## config.mk

```make
export PLATFORM = ihp-sg13g2
export DESIGN_NAME = sprite_palette_bank
export DESIGN_NICKNAME = d
export VERILOG_FILES = /design/src/rtl/sprite_palette_bank.sv
export SDC_FILE = /design/constraint.sdc
export NUM_CORES = 2
export LEC_CHECK = 0
export ABC_AREA = 1
export BUFFER_PORTS_ARGS = -buffer_cell sg13g2_buf_2
export CORE_MARGIN = 20
export CORE_UTILIZATION = 30
export CTS_BUF_LIST = sg13g2_buf_16
export DETAILED_ROUTE_END_ITERATION = 12
export GPL_ROUTABILITY_DRIVEN = 0
export MAX_ROUTING_LAYER = Metal4
export PLACE_DENSITY_LB_ADDON = 0.15
export SYNTH_ARGS = -nofsm -noshare
export SYNTH_HDL_FRONTEND = slang
export SYNTH_SLANG_ARGS = --single-unit
```

## constraint.sdc

```tcl
create_clock -name Clk -period 1.07 [get_ports Clk]
set_input_delay 0.107 -clock Clk [delete_from_list [all_inputs] [get_ports Clk]]
set_output_delay 0.107 -clock Clk [all_outputs]
set_load 0.005 [all_outputs]
```

## src/rtl/sprite_palette_bank.sv

```systemverilog
// sprite_palette_bank: run-time loadable multi-bank sprite colour look-up.
// Two-stage registered read, transparency keying and a frame-counted
// hit-flash that forces non-transparent pixels to white on even frames.
module sprite_palette_bank #(
  parameter int unsigned INDEX_W      = 4,
  parameter int unsigned NUM_PAL      = 4,
  parameter int unsigned CH_W         = 4,
  parameter int unsigned KEY_INDEX    = 0,
  parameter int unsigned FLASH_FRAMES = 8,
  localparam int unsigned PAL_W       = (NUM_PAL > 1) ? $clog2(NUM_PAL) : 1
) (
  input  logic               Clk,
  input  logic               Reset,
  input  logic               wr_en,
  input  logic [PAL_W-1:0]   wr_pal,
  input  logic [INDEX_W-1:0] wr_index,
  input  logic [3*CH_W-1:0]  wr_color,
  input  logic               rd_valid,
  input  logic [PAL_W-1:0]   pal_sel,
  input  logic [INDEX_W-1:0] index,
  input  logic               key_en,
  input  logic               frame_tick,
  input  logic               flash_start,
  output logic [CH_W-1:0]    red,
  output logic [CH_W-1:0]    green,
  output logic [CH_W-1:0]    blue,
  output logic               out_valid,
  output logic               transparent,
  output logic               flash_active
);

  localparam int unsigned DEPTH  = 1 << INDEX_W;
  localparam int unsigned COL_W  = 3 * CH_W;
  localparam int unsigned FCNT_W = $clog2(FLASH_FRAMES + 1);

  typedef logic [COL_W-1:0] color_t;
  typedef enum logic {IDLE, FLASH} flash_state_e;

  localparam color_t MAGENTA = {{CH_W{1'b1}}, {CH_W{1'b0}}, {CH_W{1'b1}}};
  localparam color_t WHITE   = '1;

  // Palette storage
  color_t mem_q [NUM_PAL][DEPTH];
  color_t mem_d [NUM_PAL][DEPTH];

  // Stage 1 registers
  color_t s1_color_q, s1_color_d;
  logic   s1_valid_q, s1_valid_d;
  logic   s1_key_q,   s1_key_d;

  // Stage 2 / output registers
  color_t pix_q, pix_d;
  logic   out_valid_q, out_valid_d;
  logic   transparent_q, transparent_d;

  // Flash state
  flash_state_e      state_q, state_d;
  logic [FCNT_W-1:0] fcnt_q, fcnt_d;

  logic [PAL_W-1:0] rd_bank;
  logic             wr_ok;
  logic             flash_on;

  // Palette write: out-of-range banks are dropped
  always_comb begin
    mem_d = mem_q;
    wr_ok = wr_en && (32'(wr_pal) < NUM_PAL);
    if (wr_ok) begin
      mem_d[wr_pal][wr_index] = wr_color;
    end
  end

  // Palette register array, reset fills every entry with magenta
  always_ff @(posedge Clk) begin
    if (Reset) begin
      for (int unsigned p = 0; p < NUM_PAL; p++) begin
        for (int unsigned i = 0; i < DEPTH; i++) begin
          mem_q[p][i] <= MAGENTA;
        end
      end
    end else begin
      mem_q <= mem_d;
    end
  end

  // Stage 1: read from the pre-write array so a same-cycle write is not seen
  always_comb begin
    rd_bank    = (32'(pal_sel) < NUM_PAL) ? pal_sel : '0;
    s1_color_d = mem_q[rd_bank][index];
    s1_valid_d = rd_valid;
    s1_key_d   = key_en && (index == INDEX_W'(KEY_INDEX));
  end

  // Stage 2: apply flash and key, hold outputs when no valid pixel arrives
  always_comb begin
    flash_on      = (state_q == FLASH) && !fcnt_q[0];
    out_valid_d   = s1_valid_q;
    pix_d         = pix_q;
    transparent_d = transparent_q;
    if (s1_valid_q) begin
      transparent_d = s1_key_q;
      pix_d         = (flash_on && !s1_key_q) ? WHITE : s1_color_q;
    end
  end

  // Flash next-state: restart beats a coincident frame_tick
  always_comb begin
    state_d = state_q;
    fcnt_d  = fcnt_q;
    unique case (state_q)
      IDLE: begin
        if (flash_start) begin
          state_d = FLASH;
          fcnt_d  = '0;
        end
      end
      FLASH: begin
        if (flash_start) begin
          fcnt_d = '0;
        end else if (frame_tick) begin
          if (fcnt_q == FCNT_W'(FLASH_FRAMES - 1)) begin
            state_d = IDLE;
            fcnt_d  = '0;
          end else begin
            fcnt_d = fcnt_q + FCNT_W'(1);
          end
        end
      end
      default: begin
        state_d = IDLE;
        fcnt_d  = '0;
      end
    endcase
  end

  // Pipeline and flash state registers
  always_ff @(posedge Clk) begin
    if (Reset) begin
      s1_color_q    <= '0;
      s1_valid_q    <= 1'b0;
      s1_key_q      <= 1'b0;
      pix_q         <= '0;
      out_valid_q   <= 1'b0;
      transparent_q <= 1'b0;
      state_q       <= IDLE;
      fcnt_q        <= '0;
    end else begin
      s1_color_q    <= s1_color_d;
      s1_valid_q    <= s1_valid_d;
      s1_key_q      <= s1_key_d;
      pix_q         <= pix_d;
      out_valid_q   <= out_valid_d;
      transparent_q <= transparent_d;
      state_q       <= state_d;
      fcnt_q        <= fcnt_d;
    end
  end

  assign red          = pix_q[COL_W-1 -: CH_W];
  assign green        = pix_q[2*CH_W-1 -: CH_W];
  assign blue         = pix_q[CH_W-1:0];
  assign out_valid    = out_valid_q;
  assign transparent  = transparent_q;
  assign flash_active = (state_q == FLASH);

endmodule

```

==> qor.csv <==
stage;metric;value;unit
detailed_routing;drc violations;0;
place;DP HPWL;159;mm
power;Psw;12900;uW
place;input/output buffers;45;
detailed_routing;DR pass1 iterations;4;
logic_synthesis;sequential share of the synthesized area;46.7;%
die;Initial Utilization;30.2;%
critical_path;CP required;1.33;ns
die;Die Ht;569;um
timing;Final Hold Vio Count;0;
power;static leakage;11.6;uW
critical_path;Critical Path Start Type;primary input;
power;sw frac;18.3;%
die;Die W;569;um
grt;GRT Util Overall;10.9;%
clocking;Num CTS Buffers;118;
grt;number of antenna violations at the first check in global routing;4;
die;Site Rows;139;
place;placed cells;6930;
worst_hold_path;Hold WC Path Type;in2reg;
layout;Inserted Diodes;0;
layout;share of layout cells above drive strength 1;17.1;%
run;Max Cap Viol;0;
status;failing checks;fanout limit, setup timing;
clocking;clk slew on worst S/H paths;0.03;ns
detailed_routing;Routed WL;201;mm
grt;aggregate global routing overflow;0;
timing;minimum clock period;1.08;ns
logic_synthesis;Synth Flop Type;dfrbpq_1;
critical_path;Arr. time, crit path;1.34;ns
clocking;CTS tree;done;
power;Pwr per Cell Area;690;nW/um^2
timing;RSZ-0062 raised after global routing;true;
detailed_routing;per-cell routed wire length;28.4;um
grt;pin count of the biggest net entering global routing;17;
clocking;H-tree depth;4;
critical_path;crit end category;flip-flop;
clocking;Num Clock Sinks;801;
logic_synthesis;Unique masters post-synth;26;
clocking;Clock Latency Late Sink;0.38;ns
power;clock network power share;38.6;%
clocking;CTS root buffer;buf_16;
logic_synthesis;Cell Area, Synth;84000;um^2
timing;Slew headroom;89.2;%
timing;max-slew violations;0;
timing;Hold WS;0.122;ns
timing;Setup-failing EPs final;4;
power;worst vdd ir;0.0423;V
layout;Final #Nets;7099;
die;CORE AREA;278000;um^2
status;status;complete, but fails checks;
detailed_routing;total number of vias;38000;
timing;final worst path period share;101;%
timing;Setup Skew;0.00928;ns
die;num tapcells;0;
place;pre-CTS setup slack;-0.881;ns
layout;fill count;18000;
timing;max-fanout violation count;1;
critical_path;critical path peak fanout;8;
logic_synthesis;warnings from Yosys;1;
timing;Worst Max-Slew Pin Slew;0.272;ns
logic_synthesis;Avg Inst Size Synth;15.6;um^2
logic_synthesis;synthesized flop and latch total;801;
timing;Max Clock Freq;922;MHz
power;Combinational Power Share;7.3;%
power;P_int;57800;uW
power;register share of total power;54.1;%
detailed_routing;DR vias/cell;5.37;
grt;first-pass GRT wire length;297;mm
die;Die ar.;324000;um^2
detailed_routing;ANT nets after route;0;
layout;fin cells;7079;
critical_path;Crit Path Class;in2reg;
logic_synthesis;Mapped Cells;5371;
timing;final setup margin;-0.0145;ns
detailed_routing;Detailed Route Iter0 Violations;1468;
layout;Area growth syn-to-layout;22.1;%
clocking;clk buf depth;3;
grt;vias in the first global route;40200;
die;# IOs;46;
-- cell usage after synthesis, types with 45 or more instances --
master    count  area (um^2)
a21oi_1     866         7860
a21oi_2      51          740
buf_1       108          784
buf_16       93         4220
buf_2        58          526
buf_4        56          813
buf_8       175         4130
dfrbpq_1    801        39200
inv_1       780         4250
inv_8        45          816
nand2_1     764         5540
nand2_2      57          621
nand3_1     473         4290
nor2_1       74          537
o21ai_1     856         7770
-- power by group through the flow --
| stage | sequential (uW) | clock, uW | combinational (uW) |
|---|---|---|---|
| floorplan | 38500 | 0 | 3330 |
| global placement | 38600 | 0 | 5020 |
| detailed placement | 38600 | 0 | 5030 |
| CTS | 38300 | 27700 | 5140 |
| global route | 38300 | 28800 | 5740 |
| finish | 38300 | 27300 | 5150 |
-- cell type report --
| type | count | area (um^2) | share of cell area (%) |
|---|---|---|---|
| Sequential cell | 801 | 39300 | 38.3 |
| Tie cell | 801 | 5810 | 5.67 |
| Clock buffer | 130 | 5900 | 5.75 |
| Clock inverter | 1 | 5.44 | 0.00531 |
| Timing Repair Buffer | 1267 | 16800 | 16.4 |
| Multi-Input combinational cell | 3226 | 28800 | 28.1 |
| Inverter | 853 | 5930 | 5.78 |
-- worst max-delay path: stages --
cell and delay [ns]:
buf_8 0.08, buf_8 0.09, buf_8 0.09, buf_8 0.09, buf_8 0.08, buf_4 0.10
buf_8 0.09, nand2_1 0.04, nand3_1 0.08, a21oi_1 0.11, nor2_1 0.05, nand2_1 0.05
nand2_1 0.10, nand2_1 0.08, nor2_2 0.05, nor2b_2 0.04
-- routing by layer --
metal   track usage (%)  up-vias  wire, um
Metal1                -    20600         -
Metal2             18.1    17100    103000
Metal3             13.9      306     95500
Metal4                0        0      2150
Metal5                -        -         0
-- registers in the layout, indices dropped and copies added, names as in the netlist --
signal	count
out_valid_d	1
s1_key_q	1
pix_q	12
s1_color_q	12
transparent	1
flash_active	1
out_valid	1
mem_q	768
fcnt_q	4
-- cells in the final DEF (no fill, tap or decap), drive strengths merged --
cell type,instances
a21oi,917
o21ai,856
nand3,473
dlygate4sd3,13
tiehi,801
nor3,18
nand2,821
nor2,102
nor2b,33
inv,854
dfrbpq,801
and3,4
nand2b,2
buf,1384
-- kinds of logic after synthesis --
logic type / Yosys count / share of synthesized area, %
AO/OA/AOI/OAI: 1773 / 19.5
AND/OR/NAND/NOR: 1453 / 14.3
buffers and inverters: 1343 / 19.4
flip-flops: 801 / 46.7
other: 1 / 0.00864
-- stage by stage --
stage	TNS, ns	area (um^2)	total power, uW	util, %
CTS	-0.0153	102000	71100	36.8
global route	-0.405	103000	72800	36.9
global placement	-79.31	95600	43600	34.4
floorplan	0	89800	41800	-
detailed placement	-87.91	95700	43600	34.4
finish	-0.0348	103000	70700	36.9
-- worst paths after layout --
check                            startpoint  depth (start not counted)  slack, ns            end
worst min-delay path            wr_color[9]                          4       0.12     mem_q[105]
worst max-delay path             pal_sel[0]                         16      -0.01  s1_color_q[4]
worst min register to register    fcnt_q[1]                          2       0.28      fcnt_q[1]
worst max register to register   mem_q[495]                         10       0.02  s1_color_q[3]
-- what timing repair did --
action                                 in CTS  in global routing
gates resized for setup                    90                 98
endpoints found under the hold margin      30                  0
pin swaps                                  38                 74
setup buffers                               6                  8
hold buffers                               13                  0
setup endpoints to repair                  12                 11
(Power assumes the default switching activity.)
